Note: the PDK is modified. The flow below ran on IHP SG13G2 with a modified .lib file, in which the cells' delays, pin capacitances and power were randomly rescaled. The results are therefore not those of the original IHP SG13G2. The other PDK files (.lef, .gds, wire RC) are unchanged.

## config.mk

```make
export PLATFORM = ihp-sg13g2
export DESIGN_NAME = imem_fetch_controller
export DESIGN_NICKNAME = d
export VERILOG_FILES = /design/src/rtl/imem_fetch_controller.sv
export SDC_FILE = /design/constraint.sdc
export NUM_CORES = 1
export LEC_CHECK = 0
export ABC_AREA = 1
export BUFFER_PORTS_ARGS = -buffer_cell sg13g2_buf_2
export CAP_MARGIN = 20
export CORE_UTILIZATION = 49
export DETAILED_ROUTE_END_ITERATION = 6
export LIB_FILES = /design/modified/sg13g2_stdcell_typ_1p20V_25C.lib
export PLACE_DENSITY_LB_ADDON = 0.08
export REMOVE_ABC_BUFFERS = 1
export SLEW_MARGIN = 30
export SYNTH_ARGS = -nofsm -noshare
export SYNTH_HDL_FRONTEND = slang
export SYNTH_SLANG_ARGS = --single-unit
export TNS_END_PERCENT = 50
```

## constraint.sdc

```tcl
create_clock -name clk -period 2.1 [get_ports clk]
set_input_delay 0.105 -clock clk [delete_from_list [all_inputs] [get_ports clk]]
set_output_delay 0.105 -clock clk [all_outputs]
set_load 0.01 [all_outputs]
```

## src/rtl/imem_fetch_controller.sv

```systemverilog
// imem_fetch_controller: instruction fetch with 2-entry output FIFO, redirect and loader write port
module imem_fetch_controller #(
    parameter int          SIZE_INST = 5,
    parameter logic [31:0] RESET_PC  = 32'h0000_0000
) (
    input  logic                 clk,
    input  logic                 rst_n,
    input  logic                 redirect_valid,
    input  logic [31:0]          redirect_pc,
    output logic                 out_valid,
    input  logic                 out_ready,
    output logic [31:0]          out_instr,
    output logic [31:0]          out_pc,
    input  logic                 ld_valid,
    input  logic [SIZE_INST-1:0] ld_addr,
    input  logic [31:0]          ld_data,
    output logic                 ld_ready,
    output logic                 imem_en,
    output logic                 imem_we,
    output logic [SIZE_INST-1:0] imem_addr,
    output logic [31:0]          imem_wdata,
    input  logic [31:0]          imem_rdata
);
    typedef enum logic {FETCH, LOAD} state_t;

    state_t      state_q, state_d;
    logic [31:0] pc_q, pc_d;
    logic [1:0]  count_q, count_d;
    logic        rd_q, rd_d;
    logic        inflight_q;
    logic [31:0] tag_pc_q;
    logic [31:0] instr_q [2];
    logic [31:0] ipc_q [2];
    logic        ld_grant, issue, pop, push, flush, wr;

    always_comb begin
        out_valid = count_q != 2'd0;
        pop       = out_valid && out_ready;
        ld_grant  = rst_n && ld_valid && !inflight_q;
        // Data returning while redirecting or entering LOAD is the killed read
        flush     = redirect_valid || (state_q == FETCH && ld_valid);
        push      = inflight_q && state_q == FETCH && !flush;
        issue     = rst_n && state_q == FETCH && !ld_grant && !redirect_valid
                    && (3'(count_q) + 3'(inflight_q) < 3'd2 + 3'(pop));
        state_d   = ld_valid ? LOAD : FETCH;
        pc_d      = redirect_valid ? {redirect_pc[31:2], 2'b00} : issue ? pc_q + 32'd4 : pc_q;
        count_d   = flush ? 2'd0 : count_q + {1'b0, push} - {1'b0, pop};
        rd_d      = flush ? 1'b0 : rd_q ^ pop;
        wr        = rd_q ^ count_q[0];
    end

    always_ff @(posedge clk or negedge rst_n) begin
        if (!rst_n) begin
            state_q    <= FETCH;
            pc_q       <= RESET_PC;
            count_q    <= 2'd0;
            rd_q       <= 1'b0;
            inflight_q <= 1'b0;
            tag_pc_q   <= 32'd0;
        end else begin
            state_q    <= state_d;
            pc_q       <= pc_d;
            count_q    <= count_d;
            rd_q       <= rd_d;
            inflight_q <= issue;
            if (issue) tag_pc_q <= pc_q;
        end
    end

    always_ff @(posedge clk) begin
        if (push) begin
            instr_q[wr] <= imem_rdata;
            ipc_q[wr]   <= tag_pc_q;
        end
    end

    assign out_instr  = instr_q[rd_q];
    assign out_pc     = ipc_q[rd_q];
    assign ld_ready   = ld_grant;
    assign imem_en    = issue;
    assign imem_we    = ld_grant;
    assign imem_addr  = ld_grant ? ld_addr : pc_q[SIZE_INST+1:2];
    assign imem_wdata = ld_data;
endmodule

```

## ihp-sg13g2_excerpts/config.mk

```make
# Some lines of ihp-sg13g2/config.mk
# A value set with ?= is a default, which the design's own settings replace.
export DONT_USE_CELLS += \
sg13g2_lgcp_1 \
sg13g2_sighold \
sg13g2_slgcp_1 \
sg13g2_dfrbp_2
export IO_PLACER_V ?= Metal2
export IO_PLACER_H ?= Metal3
export MIN_ROUTING_LAYER    ?= Metal2
export MAX_ROUTING_LAYER    ?= Metal5
```

## ihp-sg13g2_excerpts/tech.lef

```lef
# Some lines of ihp-sg13g2/lef/sg13g2_tech.lef
LAYER Metal2
  TYPE ROUTING ;
  DIRECTION VERTICAL ;
  PITCH 0.48 ;
  WIDTH 0.20 ;
END Metal2
LAYER Metal3
  TYPE ROUTING ;
  DIRECTION HORIZONTAL ;
  PITCH 0.42 ;
  WIDTH 0.20 ;
END Metal3
LAYER Metal4
  TYPE ROUTING ;
  DIRECTION VERTICAL ;
  PITCH 0.48 ;
  WIDTH 0.20 ;
END Metal4
LAYER Metal5
  TYPE ROUTING ;
  DIRECTION HORIZONTAL ;
  PITCH 0.42 ;
  WIDTH 0.20 ;
END Metal5
# Some lines of ihp-sg13g2/lef/sg13g2_stdcell.lef
SITE CoreSite
  CLASS CORE ;
  SIZE 0.48 BY 3.78 ;
END CoreSite
```

## ihp-sg13g2_excerpts/setRC.tcl

```tcl
# Some lines of ihp-sg13g2/setRC.tcl
# Resistance in kohm and capacitance in pF, per um of wire. Final timing uses extracted values instead.
set_layer_rc -layer Metal2 -resistance 2.53519E-03 -capacitance 1.69121E-04
set_layer_rc -layer Metal3 -resistance 1.54329E-03 -capacitance 1.82832E-04
set_layer_rc -layer Metal4 -resistance 6.31424E-04 -capacitance 1.66454E-04
set_layer_rc -layer Metal5 -resistance 6.84051E-04 -capacitance 8.57431E-05
set_wire_rc -signal -resistance 2.07259E-03 -capacitance 1.73072E-04
set_wire_rc -clock -resistance 2.48603E-03 -capacitance 1.44812E-04
```

## ihp-sg13g2_excerpts/modified/cells.lib

```liberty
/* modified .lib: these are not the original PDK's values */
/* Excerpt of the modified library that the flow read. It holds, for a selection of cell families,
   the type with the most instances after synthesis of run 1. Some cells of the worst setup path
   after layout of run 1 are included. Delay tables are given for some arcs of that path, cut to the
   rows and columns near its slews and loads. The other tables are samples, cut to their first index
   points. Everything else is left out. */
/* /design/modified/sg13g2_stdcell_typ_1p20V_25C.lib (modified) */
library (sg13g2_stdcell_typ_1p20V_25C) {
  delay_model : table_lookup;
  capacitive_load_unit (1,pf);
  leakage_power_unit : "1pW";
  time_unit : "1ns";
  voltage_unit : "1V";
  input_threshold_pct_fall : 50;
  input_threshold_pct_rise : 50;
  nom_voltage : 1.2;
  output_threshold_pct_fall : 50;
  output_threshold_pct_rise : 50;
  slew_lower_threshold_pct_fall : 20;
  slew_lower_threshold_pct_rise : 20;
  slew_upper_threshold_pct_fall : 80;
  slew_upper_threshold_pct_rise : 80;
  power_lut_template (POWER_7x7ds1) {
    variable_1 : input_transition_time;
    variable_2 : total_output_net_capacitance;
  }
  lu_table_template (TIMING_DELAY_7x7ds1) {
    variable_1 : input_net_transition;
    variable_2 : total_output_net_capacitance;
  }
  power_lut_template (passive_POWER_7x1ds1) {
    variable_1 : input_transition_time;
  }
  cell (sg13g2_a21oi_1) {
    area : 9.072;
    cell_leakage_power : 98.4502;
    pin (Y) {
      direction : "output";
      function : "!((A1*A2)+B1)";
      timing () {
        related_pin : "A1";
        timing_sense : negative_unate;
        timing_type : combinational;
        cell_rise (TIMING_DELAY_7x7ds1) {
          index_1 ("0.0186, 0.0966, 0.174");
          index_2 ("0.001, 0.0234, 0.039");
          values ( \
            "0.0347135, 0.13224, 0.198865", \
            "0.0537594, 0.15626, 0.223198", \
            "0.0641851, 0.176454, 0.244244" \
          );
        }
      }
      internal_power () {
        related_pin : "B1";
        rise_power (POWER_7x7ds1) {
          index_1 ("0.0186, 0.0966");
          index_2 ("0.001, 0.0234, 0.039");
          values ( \
            "0.00176382, 0.00211574, 0.00208328", \
            "0.00171707, 0.00192001, 0.00195778" \
          );
        }
      }
    }
    pin (A1) {
      direction : "input";
      capacitance : 0.00322489;
      rise_capacitance : 0.00319493;
      fall_capacitance : 0.00325485;
    }
    pin (A2) {
      direction : "input";
      capacitance : 0.00326295;
      rise_capacitance : 0.00331253;
      fall_capacitance : 0.00321338;
    }
    pin (B1) {
      direction : "input";
      capacitance : 0.00307977;
      rise_capacitance : 0.00315522;
      fall_capacitance : 0.00300434;
    }
  }
  cell (sg13g2_and2_1) {
    area : 9.072;
    cell_leakage_power : 82.566;
    pin (X) {
      direction : "output";
      function : "(A*B)";
      timing () {
        related_pin : "A";
        timing_sense : positive_unate;
        timing_type : combinational;
        cell_rise (TIMING_DELAY_7x7ds1) {
          index_1 ("0.0186, 0.0966, 0.174");
          index_2 ("0.001, 0.0234");
          values ( \
            "0.0437563, 0.0891541", \
            "0.0650016, 0.111042", \
            "0.0789433, 0.125529" \
          );
        }
      }
    }
    pin (A) {
      direction : "input";
      capacitance : 0.00350873;
      rise_capacitance : 0.00351123;
      fall_capacitance : 0.00350622;
    }
    pin (B) {
      direction : "input";
      capacitance : 0.00349985;
      rise_capacitance : 0.00357351;
      fall_capacitance : 0.00342618;
    }
  }
  cell (sg13g2_buf_1) {
    area : 7.2576;
    cell_leakage_power : 98.1821;
    pin (X) {
      direction : "output";
      function : "A";
    }
    pin (A) {
      direction : "input";
      capacitance : 0.00287451;
      rise_capacitance : 0.00291177;
      fall_capacitance : 0.00283724;
    }
  }
  cell (sg13g2_buf_2) {
    area : 9.072;
    pin (X) {
      direction : "output";
      function : "A";
      timing () {
        related_pin : "A";
        timing_sense : positive_unate;
        timing_type : combinational;
        cell_fall (TIMING_DELAY_7x7ds1) {
          index_1 ("0.0186, 0.0966");
          index_2 ("0.001, 0.0468");
          values ( \
            "0.0494486, 0.0992801", \
            "0.0788362, 0.129721" \
          );
        }
      }
    }
    pin (A) {
      direction : "input";
      capacitance : 0.00332646;
      rise_capacitance : 0.00338201;
      fall_capacitance : 0.00327091;
    }
  }
  cell (sg13g2_dfrbpq_1) {
    area : 48.9888;
    cell_leakage_power : 342.046;
    pin (Q) {
      direction : "output";
      function : "IQ";
    }
    pin (CLK) {
      direction : "input";
      capacitance : 0.0026312;
      rise_capacitance : 0.00282088;
      fall_capacitance : 0.00240989;
      internal_power () {
        rise_power (passive_POWER_7x1ds1) {
          index_1 ("0.0186, 0.0966, 0.174");
          values ( \
            "0.0113782, 0.0109803, 0.0110075" \
          );
        }
      }
    }
    pin (D) {
      direction : "input";
      capacitance : 0.00134864;
      rise_capacitance : 0.00133905;
      fall_capacitance : 0.00135823;
    }
    pin (RESET_B) {
      direction : "input";
      capacitance : 0.00483233;
      rise_capacitance : 0.00484176;
      fall_capacitance : 0.00482446;
    }
    ff (IQ,IQN) {
      clear : "RESET_B'";
      clocked_on : "CLK";
      next_state : "D";
    }
  }
  cell (sg13g2_dfrbpq_2) {
    area : 50.8032;
    pin (Q) {
      direction : "output";
      function : "IQ";
      timing () {
        related_pin : "CLK";
        timing_sense : non_unate;
        timing_type : rising_edge;
        cell_rise (TIMING_DELAY_7x7ds1) {
          index_1 ("0.0186, 0.0966");
          index_2 ("0.001, 0.0468");
          values ( \
            "0.165804, 0.236853", \
            "0.202978, 0.274017" \
          );
        }
      }
    }
    pin (CLK) {
      direction : "input";
      capacitance : 0.00264011;
      rise_capacitance : 0.00283012;
      fall_capacitance : 0.00241842;
    }
    pin (D) {
      direction : "input";
      capacitance : 0.00135212;
      rise_capacitance : 0.00134266;
      fall_capacitance : 0.00136158;
    }
    pin (RESET_B) {
      direction : "input";
      capacitance : 0.00487418;
      rise_capacitance : 0.00488403;
      fall_capacitance : 0.00486599;
    }
    ff (IQ,IQN) {
      clear : "RESET_B'";
      clocked_on : "CLK";
      next_state : "D";
    }
  }
  cell (sg13g2_inv_1) {
    area : 5.4432;
    cell_leakage_power : 55.4428;
    pin (Y) {
      direction : "output";
      function : "!(A)";
      timing () {
        related_pin : "A";
        timing_sense : negative_unate;
        timing_type : combinational;
        cell_rise (TIMING_DELAY_7x7ds1) {
          index_1 ("0.0186, 0.0966");
          index_2 ("0.001, 0.0234, 0.039");
          values ( \
            "0.0172743, 0.0713134, 0.107635", \
            "0.0334601, 0.106998, 0.144767" \
          );
        }
      }
    }
    pin (A) {
      direction : "input";
      capacitance : 0.0041578;
      rise_capacitance : 0.00423284;
      fall_capacitance : 0.00408278;
    }
  }
  cell (sg13g2_mux2_1) {
    area : 18.144;
    cell_leakage_power : 197.071;
    pin (X) {
      direction : "output";
      function : "(!S*A0)+(S*A1)";
      timing () {
        related_pin : "A0";
        timing_sense : positive_unate;
        timing_type : combinational;
        cell_rise (TIMING_DELAY_7x7ds1) {
          index_1 ("0.0186, 0.0966");
          index_2 ("0.001, 0.0234");
          values ( \
            "0.0793178, 0.150218", \
            "0.114972, 0.186207" \
          );
        }
      }
    }
    pin (A0) {
      direction : "input";
      capacitance : 0.00286397;
      rise_capacitance : 0.0029077;
      fall_capacitance : 0.00282022;
    }
    pin (A1) {
      direction : "input";
      capacitance : 0.00297115;
      rise_capacitance : 0.00301471;
      fall_capacitance : 0.00292759;
    }
    pin (S) {
      direction : "input";
      capacitance : 0.00520182;
      rise_capacitance : 0.00524949;
      fall_capacitance : 0.00515415;
    }
  }
  cell (sg13g2_nand2_1) {
    area : 7.2576;
    cell_leakage_power : 65.8089;
    pin (Y) {
      direction : "output";
      function : "!(A*B)";
    }
    pin (A) {
      direction : "input";
      capacitance : 0.00314566;
      rise_capacitance : 0.00319113;
      fall_capacitance : 0.0031002;
    }
    pin (B) {
      direction : "input";
      capacitance : 0.00324615;
      rise_capacitance : 0.00337467;
      fall_capacitance : 0.00311762;
    }
  }
  cell (sg13g2_nand2_2) {
    area : 10.8864;
    pin (Y) {
      direction : "output";
      function : "!(A*B)";
      timing () {
        related_pin : "A";
        timing_sense : negative_unate;
        timing_type : combinational;
        cell_rise (TIMING_DELAY_7x7ds1) {
          index_1 ("0.0186, 0.0966");
          index_2 ("0.001, 0.0468");
          values ( \
            "0.0188092, 0.0797577", \
            "0.0358541, 0.119004" \
          );
        }
      }
    }
    pin (A) {
      direction : "input";
      capacitance : 0.00609487;
      rise_capacitance : 0.0061958;
      fall_capacitance : 0.00599394;
    }
    pin (B) {
      direction : "input";
      capacitance : 0.00622731;
      rise_capacitance : 0.00648802;
      fall_capacitance : 0.00596661;
    }
  }
  cell (sg13g2_nor2_1) {
    area : 7.2576;
    cell_leakage_power : 66.3388;
    pin (Y) {
      direction : "output";
      function : "!(A+B)";
      timing () {
        related_pin : "B";
        timing_sense : negative_unate;
        timing_type : combinational;
        cell_fall (TIMING_DELAY_7x7ds1) {
          index_1 ("0.0186, 0.0966");
          index_2 ("0.001, 0.0234");
          values ( \
            "0.0149183, 0.0501436", \
            "0.0293736, 0.0814511" \
          );
        }
      }
      internal_power () {
        related_pin : "B";
        rise_power (POWER_7x7ds1) {
          index_1 ("0.0186, 0.0966, 0.174");
          index_2 ("0.001, 0.0234, 0.039");
          values ( \
            "0.00193233, 0.00229375, 0.00229592", \
            "0.00186016, 0.00207464, 0.00210536", \
            "0.00199346, 0.0020555, 0.00207197" \
          );
        }
      }
    }
    pin (A) {
      direction : "input";
      capacitance : 0.00398329;
      rise_capacitance : 0.00394596;
      fall_capacitance : 0.00402063;
    }
    pin (B) {
      direction : "input";
      capacitance : 0.00382397;
      rise_capacitance : 0.00392053;
      fall_capacitance : 0.0037274;
    }
  }
  cell (sg13g2_nor3_1) {
    area : 9.072;
    pin (Y) {
      direction : "output";
      function : "!(A+B+C)";
      timing () {
        related_pin : "C";
        timing_sense : negative_unate;
        timing_type : combinational;
        cell_rise (TIMING_DELAY_7x7ds1) {
          index_1 ("0.0186, 0.0966, 0.174");
          index_2 ("0.001, 0.0234");
          values ( \
            "0.0373796, 0.174014", \
            "0.054351, 0.194018", \
            "0.0655504, 0.21464" \
          );
        }
      }
    }
    pin (A) {
      direction : "input";
      capacitance : 0.00394438;
      rise_capacitance : 0.00389087;
      fall_capacitance : 0.00399788;
    }
    pin (B) {
      direction : "input";
      capacitance : 0.00395916;
      rise_capacitance : 0.00394657;
      fall_capacitance : 0.00397176;
    }
    pin (C) {
      direction : "input";
      capacitance : 0.00379738;
      rise_capacitance : 0.0038988;
      fall_capacitance : 0.00369596;
    }
  }
  cell (sg13g2_o21ai_1) {
    area : 9.072;
    cell_leakage_power : 111.443;
    pin (Y) {
      direction : "output";
      function : "!((A1+A2)*B1)";
      timing () {
        related_pin : "A1";
        timing_sense : negative_unate;
        timing_type : combinational;
        cell_rise (TIMING_DELAY_7x7ds1) {
          index_1 ("0.0186, 0.0966");
          index_2 ("0.001, 0.0234");
          values ( \
            "0.0554784, 0.18561", \
            "0.0791391, 0.212507" \
          );
        }
      }
    }
    pin (A1) {
      direction : "input";
      capacitance : 0.00488875;
      rise_capacitance : 0.00502306;
      fall_capacitance : 0.00475443;
    }
    pin (A2) {
      direction : "input";
      capacitance : 0.00484387;
      rise_capacitance : 0.00511493;
      fall_capacitance : 0.00457281;
    }
    pin (B1) {
      direction : "input";
      capacitance : 0.00465396;
      rise_capacitance : 0.00478445;
      fall_capacitance : 0.00452348;
    }
  }
  cell (sg13g2_or2_1) {
    area : 9.072;
    cell_leakage_power : 91.916;
    pin (X) {
      direction : "output";
      function : "(A+B)";
      timing () {
        related_pin : "A";
        timing_sense : positive_unate;
        timing_type : combinational;
        cell_rise (TIMING_DELAY_7x7ds1) {
          index_1 ("0.0186, 0.0966");
          index_2 ("0.001, 0.0234, 0.039");
          values ( \
            "0.042275, 0.0917557, 0.124331", \
            "0.0701478, 0.120021, 0.152636" \
          );
        }
      }
    }
    pin (A) {
      direction : "input";
      capacitance : 0.00303656;
      rise_capacitance : 0.00302494;
      fall_capacitance : 0.00304817;
    }
    pin (B) {
      direction : "input";
      capacitance : 0.00282546;
      rise_capacitance : 0.00288922;
      fall_capacitance : 0.00276168;
    }
  }
  cell (sg13g2_tiehi) {
    area : 7.2576;
    cell_leakage_power : 58.6468;
    pin (L_HI) {
      direction : "output";
      function : "1";
    }
  }
  cell (sg13g2_xnor2_1) {
    area : 14.5152;
    cell_leakage_power : 196.715;
    pin (Y) {
      direction : "output";
      function : "!(A^B)";
      timing () {
        related_pin : "A";
        timing_sense : non_unate;
        timing_type : combinational;
        cell_rise (TIMING_DELAY_7x7ds1) {
          index_1 ("0.0186, 0.0966");
          index_2 ("0.001, 0.0234, 0.039");
          values ( \
            "0.0375333, 0.128626, 0.190679", \
            "0.0565371, 0.150822, 0.213127" \
          );
        }
      }
    }
    pin (A) {
      direction : "input";
      capacitance : 0.00803916;
      rise_capacitance : 0.00808662;
      fall_capacitance : 0.0079917;
    }
    pin (B) {
      direction : "input";
      capacitance : 0.00727628;
      rise_capacitance : 0.00730674;
      fall_capacitance : 0.00724582;
    }
  }
}
```

# results with the modified .lib
# After elaboration in Yosys (flattened, before gate mapping)
# Memories as Yosys holds them, arrays and structs flattened.
# Cells that the tools add are included.
[classes]
add_sub_neg = 5
order_cmp = 1
n_mux = 8
bitwise_logic = 3
n_reduce_logical = 17
[op_table]
columns = ["op", "n"]
rows = [
  ["$mux 32", 2],
  ["$add 32x3->32 const B", 1],
  ["$logic_and 1x1->1", 10],
  ["$mux 5", 1],
  ["$logic_not 1->1", 4],
  ["$mux 1", 4],
  ["$reduce_bool 2->1", 2],
  ["$add 2x1->3", 1],
  ["$add 2x1->3 const A", 1],
  ["$lt 3x3->1", 1],
  ["$add 2x1->2", 1],
  ["$mux 2", 1],
  ["$sub 2x1->2", 1],
  ["$xor 1x1->1", 2],
  ["$logic_or 1x1->1", 1],
  ["$not 1->1", 1],
]
[word_totals]
regBits = 69
ramBits = 128
input_bits = 106
output_inout_bits = 105
wordCells = 42
memories = 2
[memory_table]
columns = ["name", "depth", "word_bits", "rd", "rd_clocked_by_memory_dff", "wr", "line_no", "source"]
rows = [
  ["instr_q", 2, 32, 1, 0, 1, "32", "logic [31:0] instr_q [2];"],
  ["ipc_q", 2, 32, 1, 0, 1, "33", "logic [31:0] ipc_q [2];"],
]

# Logic depth before layout (Yosys ltp)
# Gate-level depths: netlist of run 1.
[logic_depth]
depth_word = 8
ltp_mapped = 18
ltp_nobuf = 18

# Worst setup path after synthesis of run 1
# OpenSTA, ideal clock, no wires.
[synth_path]
kind = "reg2reg"
start = "reg pc_q[2]"
end = "reg pc_q[31]"
setup_ns = 0.116
t_arrival_ns = 1.823
required_ns = 1.984
setup_slack_ns = 0.161
stages_incl_launch_ff = 19
path_buffers = 0
period_less_slack_ns = 1.939
path_cell_list = "dfrbpq_1 > nand2_2 > nor3_2 > nand3_1 > nor3_2 > nand3_1 > nor3_2 > nand3_1 > nor3_2 > nand3_1 > nor3_2 > nand3_1 > nor3_2 > nand3_1 > nor3_2 > nor2b_1 > nor2_1 > nand2_2 > nand2_2"
[synth_between]
elab_chain_cells = 3
[synth_rtl]
columns = ["item", "line_no", "source"]
rows = [
  ["start, declared", "27", "logic [31:0] pc_q, pc_d;"],
  ["start signal, assigned", "62", "pc_q <= pc_d;"],
  ["$add 32x3->32", "46", "pc_d = redirect_valid ? {redirect_pc[31:2], 2'b00} : issue ? pc_q + 32'd4 : pc_q;"],
  ["$mux 32 (2 in a row)", "46", ""],
]
# Every way passes these cells. The select of a mux whose other input is x is not followed.
# A chain may end at the register's enable or synchronous reset.

# Final worst setup path of run 1
# Ends and elaborated chain as after synthesis.

# Use of the excerpt's cells after synthesis of run 1
[synth_cells_by_type]
columns = ["cell_type", "n", "total_area_um2"]
rows = [
  ["dfrbpq_1", 189, 9258.9],
  ["nor2_1", 159, 1154.0],
  ["a21oi_1", 151, 1369.9],
  ["inv_1", 97, 528.0],
  ["buf_1", 86, 624.2],
  ["mux2_1", 62, 1124.9],
  ["o21ai_1", 35, 317.5],
  ["xnor2_1", 25, 362.9],
  ["nand2_1", 25, 181.4],
  ["nor3_1", 5, 45.4],
  ["nand2_2", 3, 32.7],
  ["and2_1", 3, 27.2],
  ["or2_1", 1, 9.1],
  ["tiehi", 1, 7.3],
  ["types not in the excerpt (13)", 71, 804.6],
  ["total", 913, 15847.8],
]

# Worst setup path after layout of run 1, arc by arc
# Loads are pin plus wire capacitance. Wire resistance can move a delay away from a plain table lookup.
[layout_launch]
kind = "reg2reg"
launch_clk_at_ns = 0.3183
[layout_arcs]
columns = ["cell_type", "pins", "edge_in_out", "input_wire_delay_ns", "input_slew_ns", "fanout", "output_load_pF", "arc_delay_ns", "t_out_ns"]
rows = [
  ["dfrbpq_2", "CLK->Q", "rise->rise", 0.0000, 0.0208, 3, 0.0155, 0.1893, 0.5076],
  ["nand2_2", "A->Y", "rise->fall", 0.0001, 0.0441, 3, 0.0214, 0.0756, 0.5833],
  ["nor4_2", "C->Y", "fall->rise", 0.0002, 0.0701, 3, 0.0152, 0.1310, 0.7146],
  ["nand3_1", "A->Y", "rise->fall", 0.0002, 0.1246, 1, 0.0058, 0.0998, 0.8146],
  ["buf_2", "A->X", "fall->fall", 0.0000, 0.0788, 2, 0.0128, 0.0851, 0.8997],
  ["nor3_2", "B->Y", "fall->rise", 0.0002, 0.0270, 2, 0.0133, 0.0832, 0.9830],
  ["nand3_1", "A->Y", "rise->fall", 0.0001, 0.0800, 2, 0.0141, 0.1369, 1.1200],
  ["nor3_2", "B->Y", "fall->rise", 0.0002, 0.1302, 2, 0.0096, 0.0923, 1.2124],
  ["nand3_1", "A->Y", "rise->fall", 0.0001, 0.0700, 2, 0.0123, 0.1227, 1.3352],
  ["nor3_2", "B->Y", "fall->rise", 0.0001, 0.1181, 2, 0.0090, 0.0888, 1.4241],
  ["nand3_1", "A->Y", "rise->fall", 0.0000, 0.0671, 2, 0.0172, 0.1505, 1.5747],
  ["nor3_2", "B->Y", "fall->rise", 0.0003, 0.1551, 2, 0.0106, 0.0991, 1.6741],
  ["nand3_1", "A->Y", "rise->fall", 0.0001, 0.0756, 1, 0.0064, 0.0899, 1.7641],
  ["buf_2", "A->X", "fall->fall", 0.0001, 0.0773, 2, 0.0213, 0.0938, 1.8579],
  ["nor3_2", "B->Y", "fall->rise", 0.0004, 0.0370, 3, 0.0139, 0.0872, 1.9455],
  ["nand3_1", "C->Y", "rise->fall", 0.0001, 0.0827, 2, 0.0104, 0.1259, 2.0716],
  ["nor3_1", "C->Y", "fall->rise", 0.0001, 0.0997, 1, 0.0047, 0.0780, 2.1497],
  ["nor2_1", "B->Y", "rise->fall", 0.0000, 0.0723, 1, 0.0070, 0.0374, 2.1871],
  ["nand2_2", "A->Y", "fall->rise", 0.0001, 0.0256, 1, 0.0069, 0.0284, 2.2156],
  ["nand2_2", "A->Y", "rise->fall", 0.0000, 0.0386, 1, 0.0019, 0.0324, 2.2480],
]
[layout_capture]
t_arrival_ns = 2.2480
required_ns = 2.3077
setup_slack_ns = 0.0597

# results with the modified .lib
==> impl_metrics.yaml, run 1 <==
outcome:
  status: "complete, but fails checks"
  violations: "max-fanout violations"
yosys:
  synth_area_um2: 15800
  synth_seq_cells: 189
  yosysWarnings: 1
  synth_area_leader_cell: "dfrbpq_1"
  yosysTopAreaCellShare_pct: 58.4
  synth_common_cells: "189 x dfrbpq_1, 159 x nor2_1, 151 x a21oi_1"
  synth_area_leaders: "dfrbpq_1 58%, a21oi_1 8.6%, nor2_1 7.3%, mux2_1 7.1%, buf_1 3.9%"
  ys_seq_area_share_pct: 58.4
  yosysMostFrequentCell: "dfrbpq_1"
  synth_cell_types: 27
  synthCells: 913
  syn_area_per_cell_um2: 17.4
  synth_ff_type: "dfrbpq_1"
timing:
  final_max_slew_viol_count: 0
  fin_skew_ns: 0.00233
  finalSetupTns_ns: 0
  rsz0062_at_grt: "yes"
  max_freq_mhz: 490
  drv_fanout: 1
  setup_violations: 0
  maxSlewHeadroom_pct: 90.3
  fin_crit_ns: 2.04
  period_share_pct: 97.2
  hold_viol_final: 0
  tightest_slew_ns: 0.243
global_route:
  grt_pass1_vias: 7495
  grt_antenna_before_repair: 0
  overflow: 0
  grt_max_degree: 17
  track_usage_pct: 8.60
  grt_pass1_wl_mm: 46.6
finish:
  layout.nets: 1416
  n_antenna_cell: 0
  nFillCells: 1574
  final_cell_area_um2: 20700
  ff_latch_area_um2: 9260
  finalNonFillerCells: 1311
  multiInputGateArea_um2: 5390
  area_growth_pct: 30.9
  drive_gt1_share_pct: 16.7
clock_network:
  cts_tree: "done"
  clk_pin_slew_ns: 0.02
  cts.sinks: 189
  cts_root_buf: "buf_8"
  cts_buffers: 49
  clk_path_buf_depth: 3
  clk-insertion-delay-late_ns: 0.32
  htreeDepth: 5
power:
  comb_power_share_pct: 12.7
  irDropWorstVdd_mv: 8.42
  power_switching_mw: 2.11
  p_clk_share_pct: 36.7
  p_int_mw: 9.99
  leakagePower_nw: 789
  swShare_pct: 17.5
  finalPower_mw: 12.1
  p_seq_share_pct: 50.6
  power_density_nw_per_um2: 583
die:
  taps: 0
  die_y_um: 215
  die_w_um: 215
  io_pins: 211
  core-area_um2: 31900
  design.die.area_um2: 46200
  rows: 47
  initial_utilization_pct: 49.7
drt:
  drtIter0Drc: 194
  via_per_inst: 5.30
  wl_mm: 29.5
  wl_metal4_um: 351
  drc: 0
  wl_metal3_mm: 13.8
  dr.pass1.iters: 4
  vias: 6947
  ant_nets: 0
  wl_per_cell_um: 22.5
  metal2_length_mm: 15.0
setup_path:
  path_max_fanout: 3
  cp_data_arrival_time_ns: 2.25
  worst_setup_path_start_kind: "register"
  crit_top_cell: "nand3_1"
  crit_path_end_kind: "register"
  cp_slowest_stage_delay_ns: 0.19
  path_class: "reg2reg"
  required_ns: 2.31
  crit_chain: "nand2_2 -> nor4_2 -> nand3_1 -> buf_2 -> nor3_2 -> nand3_1 -> nor3_2 -> nand3_1 -> nor3_2 -> nand3_1 -> nor3_2 -> nand3_1 -> buf_2 -> nor3_2 -> nand3_1 -> nor3_1 -> nor2_1 -> nand2_2 -> nand2_2"
  critPathSlowestCell: "dfrbpq_2"
placed_design:
  placed_area_um2: 18000
  place.gp.congestion: 0.520
  dpl.hpwl_mm: 22.0
  io_buffers: 142
  place_inst: 1178
run:
  cap_violations: 0
worst_hold_path:
  hold_path.class: "in2reg"
==> repair_timing <==
item / 4_1_cts / 5_1_grt
setup buffers: 2 / 14
hold buffers: 64 / 1
endpoints found under the setup margin: 1 / 5
endpoints found under the hold margin: 96 / 1
pin swaps: 2 / 10
resized for setup: 0 / 5
==> power groups by stage <==
stage	logic [mW]	registers, mW	clock network, mW
floorplan	0.796	6.09	0
global placement	1.44	6.14	0
detailed placement	1.45	6.15	0
CTS	1.56	6.12	4.50
global route	1.72	6.17	4.66
finish	1.54	6.12	4.44
==> flip-flops by register name (all words and copies together), names as in the netlist <==
register and flops:
count_q 2, tag_pc_q 30, instr_q 64, inflight_q 1, rd_q 1, pc_q 30, state_q 1, ipc_q 60
==> per-stage QoR <==
| stage | utilization, % | hold WS [ns] | setup WS, ns |
|---|---|---|---|
| 2_1_floorplan | - | 0.137 | -1.36 |
| 3_3_place_gp | 56.5 | 0.198 | 0.0188 |
| 3_5_place_dp | 56.5 | 0.199 | -0.00827 |
| 4_1_cts | 64.6 | 0.000895 | 0.0145 |
| 5_1_grt | 65.1 | 0.0493 | -0.0953 |
| 6_report | 65.1 | 0.0439 | 0.0597 |
==> cell type report <==
| type | instances | share of cell area (%) |
|---|---|---|
| Multi-Input combinational cell | 536 | 26.0 |
| Tie cell | 126 | 4.41 |
| Clock buffer | 52 | 7.35 |
| Timing Repair Buffer | 309 | 14.9 |
| Inverter | 99 | 2.64 |
| Sequential cell | 189 | 44.7 |
==> layout by cell type, fill, tap and decap left out, drive strengths merged <==
master         n
dlygate4sd3   65
a21oi        151
nand3b         1
dfrbpq       189
nand2         28
nand3         16
tielo          2
buf          296
xnor2         25
mux2          62
tiehi        124
nor2         159
nor4           2
and2           3
a22oi         26
and3           1
nor2b          7
or2            1
a221oi         1
inv           99
o21ai         35
nand2b         1
nor3          17
==> per-layer routing <==
metal	share of wire [%]	vias to the layer above	GRT usage [%]
Metal4	1.2	20	0
Metal3	47	72	14.6
Metal5	0.96	-	0.344
Metal1	-	3784	-
Metal2	51	3071	19.8
==> worst max-delay path: cells and delay by family (launching register included) <==
kind	cells	cell delay, ns
buf+inv	2	0.18
flops	1	0.19
simple gates	17	1.57
==> logic make-up after synthesis <==
| group | count (synthesis) | synth area share [%] |
|---|---|---|
| multiplexers | 62 | 7.10 |
| flip-flops | 189 | 58.4 |
| other | 2 | 0.0916 |
| XOR/XNOR | 25 | 2.29 |
| buffers and inverters | 186 | 7.45 |
| AO/OA/AOI/OAI | 213 | 12.5 |
| AND/OR/NAND/NOR | 236 | 12.1 |
==> path summary, 6_finish.rpt <==
path,startpoint,to,slack (ns),depth (start not counted)
setup / recovery,pc_q[2],pc_q[31],0.06,19
hold / removal,redirect_valid,pc_q[15],0.04,3
setup reg to reg,pc_q[2],pc_q[31],0.06,19
hold reg to reg,instr_q[0][22],instr_q[0][22],0.27,2
max in group asynchronous,rst_n,tag_pc_q[11],1.19,5
min in group asynchronous,rst_n,pc_q[30],0.28,2
(Power assumes the default switching activity.)
==> run 2, diff against run 1 <==
ABC_AREA = unset   (was 1)
# results with the modified .lib
==> run 2 against run 1 <==
The run still ends with max-fanout violations unresolved. Non-clock buffer count is 50 lower. Core utilization is 0.20 points higher. Sequential power is 6.9% lower. Maximum frequency is 15% higher.
==> impl_metrics.yaml, run 2 <==
outcome:
  status: "complete, but fails checks"
  violations: "max-fanout violations"
finish:
  ff_latch_area_um2: 9260
  nFillCells: 1409
  top_regs: "instr_q (64), ipc_q (60)"
  layout.nets: 1124
  area_growth_pct: 29.0
  finalNonFillerCells: 1019
  regMostFlops: "instr_q"
  drive_gt1_share_pct: 19.1
  fin_util_pct: 65.3
  n_antenna_cell: 0
  largest_reg_flops: 64
  layout_common_cells: "226 x mux2_1, 189 x dfrbpq_1, 142 x buf_2, 124 x tiehi, 63 x dlygate4sd3_1"
  final_common_cell: "mux2_1"
  multiInputGateArea_um2: 5760
die:
  initial_utilization_pct: 50.6
  taps: 0
  design.die.area_um2: 45700
  core-area_um2: 31000
  die_w_um: 214
  die_y_um: 214
  rows: 46
  io_pins: 211
yosys:
  synth_ff_type: "dfrbpq_1"
  ys_seq_area_share_pct: 59.1
  synth_cell_types: 29
  synth_common_cells: "226 x mux2_1, 189 x dfrbpq_1, 47 x buf_1"
  synthCells: 654
  synth_area_um2: 15700
  synth_seq_cells: 189
  yosysTopAreaCellShare_pct: 59.1
  syn_area_per_cell_um2: 23.9
  yosysMostFrequentCell: "mux2_1"
  synth_area_leaders: "dfrbpq_1 59%, mux2_1 26%, buf_1 2.2%, o21ai_1 1.7%, nand2_1 1.7%"
  synth_area_leader_cell: "dfrbpq_1"
  yosysWarnings: 1
timing:
  max_freq_mhz: 564
  tightest_slew_ns: 0.371
  maxSlewHeadroom_pct: 85.2
  period_share_pct: 84.5
  final_max_slew_viol_count: 0
  hold_viol_final: 0
  setup_violations: 0
  fin_skew_ns: 0.0205
  drv_fanout: 1
  rsz0062_at_grt: "no"
  fin_crit_ns: 1.77
placed_design:
  place_inst: 904
  io_buffers: 142
  dpl.hpwl_mm: 21.3
  place.gp.congestion: 0.549
setup_path:
  cp-startpoint: "rd_q"
  crit_path_end_kind: "output port"
  path_class: "reg2out"
  worstReg2RegStart: "pc_q[2]"
  cp_data_arrival_time_ns: 1.67
  required_ns: 2.00
  reg2regPathDepth: 7
  r2r_slack_ns: 0.69
  worst_setup_path_start_kind: "register"
  path_max_fanout: 8
  timing.rr.end: "pc_q[26]"
drt:
  wl_mm: 28.7
  wl_per_cell_um: 28.2
  via_per_inst: 5.63
  drc: 0
  dr.pass1.iters: 4
  vias: 5741
  ant_nets: 0
  drtIter0Drc: 203
clock_network:
  cts.sinks: 189
  cts_buffers: 49
  htreeDepth: 5
  clk_pin_slew_ns: 0.02
  ctsResizeCount: 0
  cts_tree: "done"
  cts_setup_buffers: 0
  clk-insertion-delay-late_ns: 0.33
  clk_path_buf_depth: 3
  cts_root_buf: "buf_8"
worst_hold_path:
  hold_path.class: "in2reg"
  whs_endpoint: "pc_q[22]"
  min-delay-start: "redirect_pc[22]"
  hold_depth: 4
power:
  leakagePower_nw: 785
  comb_power_share_pct: 7.6
  power_density_nw_per_um2: 544
  irDropWorstVdd_mv: 8.72
  p_int_mw: 9.34
  power_switching_mw: 1.64
  p_seq_share_pct: 51.9
  p_clk_share_pct: 40.5
  swShare_pct: 14.9
run:
  cap_violations: 0
global_route:
  overflow: 0
  grt_max_degree: 17
  track_usage_pct: 8.37
  grt_antenna_before_repair: 0
  grt_pass1_vias: 6456
  grt_pass1_wl_mm: 43.9
run 2: cell types whose count changed after synthesis, moves of 12 or more:
| cell | previous run | this run |
|---|---|---|
| a22oi_1 | 26 | 1 |
| xor2_1 | 0 | 17 |
| a21oi_1 | 151 | 3 |
| nor2_1 | 159 | 6 |
| xnor2_1 | 25 | 13 |
| mux2_1 | 62 | 226 |
| inv_1 | 97 | 7 |
| buf_1 | 86 | 47 |
| buf_2 | 0 | 19 |
| nor3_2 | 12 | 0 |
run 2: worst max-delay path, cell delays in order (launching register included):
cell and delay, ns:
dfrbpq_1 0.19, buf_1 0.22, buf_1 0.22, buf_1 0.21
buf_1 0.23, mux2_1 0.22, buf_2 0.07
run 2: kinds of logic after synthesis:
kind of cell	after synthesis	share of synthesized area [%]
mux	226	26.2
flops	189	59.1
simple gates	97	5.89
buf+inv	77	4.01
compound gates	33	1.92
xor+xnor	30	2.78
other cells	2	0.0927
run 2: how the worst max path moves through the flow:
stage / end / depth (start not counted)
floorplan: instr_q[0][0] / 3
global placement: out_instr[17] / 6
detailed placement: out_instr[17] / 6
CTS: out_instr[17] / 6
global route: out_instr[8] / 6
finish: out_instr[23] / 6
run 2: routing by layer:
layer / up-vias / part of all wire [%] / wire length (µm) / GRT usage (%)
Metal5: - / 1.1 / 322 / 0.347
Metal4: 26 / 0.96 / 276 / 0
Metal3: 77 / 47 / 13400 / 14.0
Metal2: 2611 / 51 / 14800 / 19.6
Metal1: 3027 / - / - / -
run 2: metrics by stage:
step	setup TNS, ns	power, mW	hold WS, ns	setup slack (ns)	cell area, µm²
after floorplan	-115.61	6.08	0.137	-0.935	16000
after global placement	0	6.45	0.209	0.646	17700
after detailed placement	0	6.48	0.210	0.631	17700
after CTS	0	11.1	0.0460	0.287	20200
after global routing	0	11.3	0.0716	0.206	20200
final	0	11.0	0.0616	0.326	20200
run 2: repair_timing:
action / 4_1_cts / 5_1_grt
hold endpoints to repair: 99 / 0
endpoints found under the setup margin: 0 / 0
hold buffers: 63 / 0
run 2: power groups by stage:
| stage | sequential (mW) | clock (mW) | combinational (mW) |
|---|---|---|---|
| after floorplan | 5.68 | 0 | 0.409 |
| after global placement | 5.72 | 0 | 0.728 |
| after detailed placement | 5.74 | 0 | 0.738 |
| after CTS | 5.71 | 4.50 | 0.846 |
| after global routing | 5.73 | 4.68 | 0.909 |
| final | 5.70 | 4.45 | 0.836 |
run 2: cell type report:
| type | instances | share of cell area [%] |
|---|---|---|
| timing repair buffer | 259 | 13.4 |
| tie | 126 | 4.53 |
| sequential | 189 | 45.8 |
| inverter | 7 | 0.189 |
| multi-input combinational | 386 | 28.5 |
| clock buffer | 52 | 7.55 |
==> run 3, diff against run 2 <==
clock period = 1.55 ns   (was 2.1 ns; I/O delays follow)
# results with the modified .lib
==> run 3 against run 2 <==
The flow still finishes with violations (max-fanout violations). Sequential cell count is the same. First-iteration DRC count shrank 13%. Die area is the same. Clock skew shrank 0.013 ns. Non-clock buffer count grew 5. Final area grew 0.22%. Critical path depth shrank 1. Critical path type unchanged. Highest routed layer unchanged.
==> impl_metrics.yaml, run 3 (synthesis results as in run 2) <==
outcome:
  status: "complete, but fails checks"
  violations: "max-fanout violations"
run:
  cap_violations: 0
timing:
  final_max_slew_viol_count: 0
  maxSlewHeadroom_pct: 83.5
  hold_viol_final: 0
  setup_violations: 0
  drv_fanout: 1
  fin_skew_ns: 0.00738
  tightest_slew_ns: 0.414
  rsz0062_at_grt: "no"
  max_freq_mhz: 709
  period_share_pct: 91.0
  fin_crit_ns: 1.41
  whs_ns: 0.0309
drt:
  drc: 0
  ant_nets: 0
  via_per_inst: 5.48
  wl_per_cell_um: 28.1
  vias: 5608
  wl_mm: 28.7
  dr.pass1.iters: 4
  drtIter0Drc: 177
finish:
  largest_reg_flops: 64
  layout.nets: 1129
  fin_util_pct: 65.4
  area_growth_pct: 29.3
  layout_common_cells: "226 x mux2_1, 188 x dfrbpq_1, 145 x buf_2, 124 x tiehi, 63 x dlygate4sd3_1"
  drive_gt1_share_pct: 19.4
  regMostFlops: "instr_q"
  final_common_cell: "mux2_1"
  n_antenna_cell: 0
  top_regs: "instr_q (64), ipc_q (60)"
die:
  initial_utilization_pct: 50.6
  die_y_um: 214
  rows: 46
  design.die.area_um2: 45700
  io_pins: 211
  die_w_um: 214
  taps: 0
  core-area_um2: 31000
global_route:
  track_usage_pct: 8.43
  grt_antenna_before_repair: 0
  grt_pass1_wl_mm: 44.0
  grt_pass1_vias: 6491
  overflow: 0
  grt_max_degree: 17
clock_network:
  cts_tree: "done"
  cts_setup_buffers: 0
  htreeDepth: 5
  clk-insertion-delay-late_ns: 0.32
  cts_root_buf: "buf_8"
  cts.sinks: 189
  clk_path_buf_depth: 3
  cts_buffers: 49
  clk_pin_slew_ns: 0.02
placed_design:
  place.gp.congestion: 0.538
  dpl.hpwl_mm: 21.6
  io_buffers: 142
worst_hold_path:
  min-delay-start: "redirect_pc[22]"
  whs_endpoint: "pc_q[22]"
  hold_path.class: "in2reg"
  hold_depth: 4
setup_path:
  crit_path_end_kind: "output port"
  r2r_slack_ns: 0.24
  required_ns: 1.47
  timing.rr.end: "pc_q[17]"
  worst_setup_path_start_kind: "register"
  reg2regPathDepth: 8
  path_max_fanout: 7
  cp_data_arrival_time_ns: 1.33
  path_class: "reg2out"
  worstReg2RegStart: "pc_q[2]"
power:
  power_density_nw_per_um2: 736
  leakagePower_nw: 777
  finalPower_mw: 14.9
  irDropWorstVdd_mv: 15.9
-- run 3: timing repair --
action | CTS | global route
hold buffers | 63 | 0
endpoints found under the setup margin | 1 | 7
hold endpoints to repair | 95 | 0
gates resized for setup | 1 | 1
cloned | 0 | 0
-- run 3: worst max-delay path by stage --
| stage | startpoint | endpoint | depth (start not counted) |
|---|---|---|---|
| after floorplan | rd_q | instr_q[0][0] | 3 |
| after global placement | pc_q[2] | pc_q[17] | 8 |
| after detailed placement | count_q[1] | tag_pc_q[8] | 6 |
| after CTS | rd_q | out_instr[15] | 5 |
| after global routing | rd_q | out_instr[15] | 5 |
| final | rd_q | out_instr[15] | 5 |
-- run 3: cell type report --
type / count / area [µm²]
clock buffers: 52 / 1530
repair buffers: 264 / 2750
multi-input cells: 386 / 5760
inverters: 7 / 38.1
flip-flops and latches: 189 / 9260
fillers: 1426 / 10700
tie cells: 126 / 914
-- run 3: per-stage QoR --
stage	area [µm²]	cells	setup TNS, ns	worst slack (ns)
floorplan	16000	708	-183.81	-1.49
global placement	17700	909	0	0.280
detailed placement	17700	909	0	0.264
CTS	20200	1024	0	0.0221
global route	20200	1024	0	0.0316
finish	20200	1024	0	0.140
-- run 3: metal layers --
metal	track usage (%)	wire length, µm
Metal4	0.184	297
Metal5	0.347	280
Metal2	19.2	14900
Metal3	14.3	13300
-- run 3: report_power, final --
group,internal (mW),switching [mW]
clock network,4.44,1.60
registers,7.48,0.242
logic,0.733,0.399
total,12.7,2.24
-- run 3: critical path: stages, from the launching register on --
cell and delay, ns:
dfrbpq_2 0.24, buf_1 0.15, buf_1 0.16, buf_1 0.18
mux2_1 0.21, buf_2 0.07
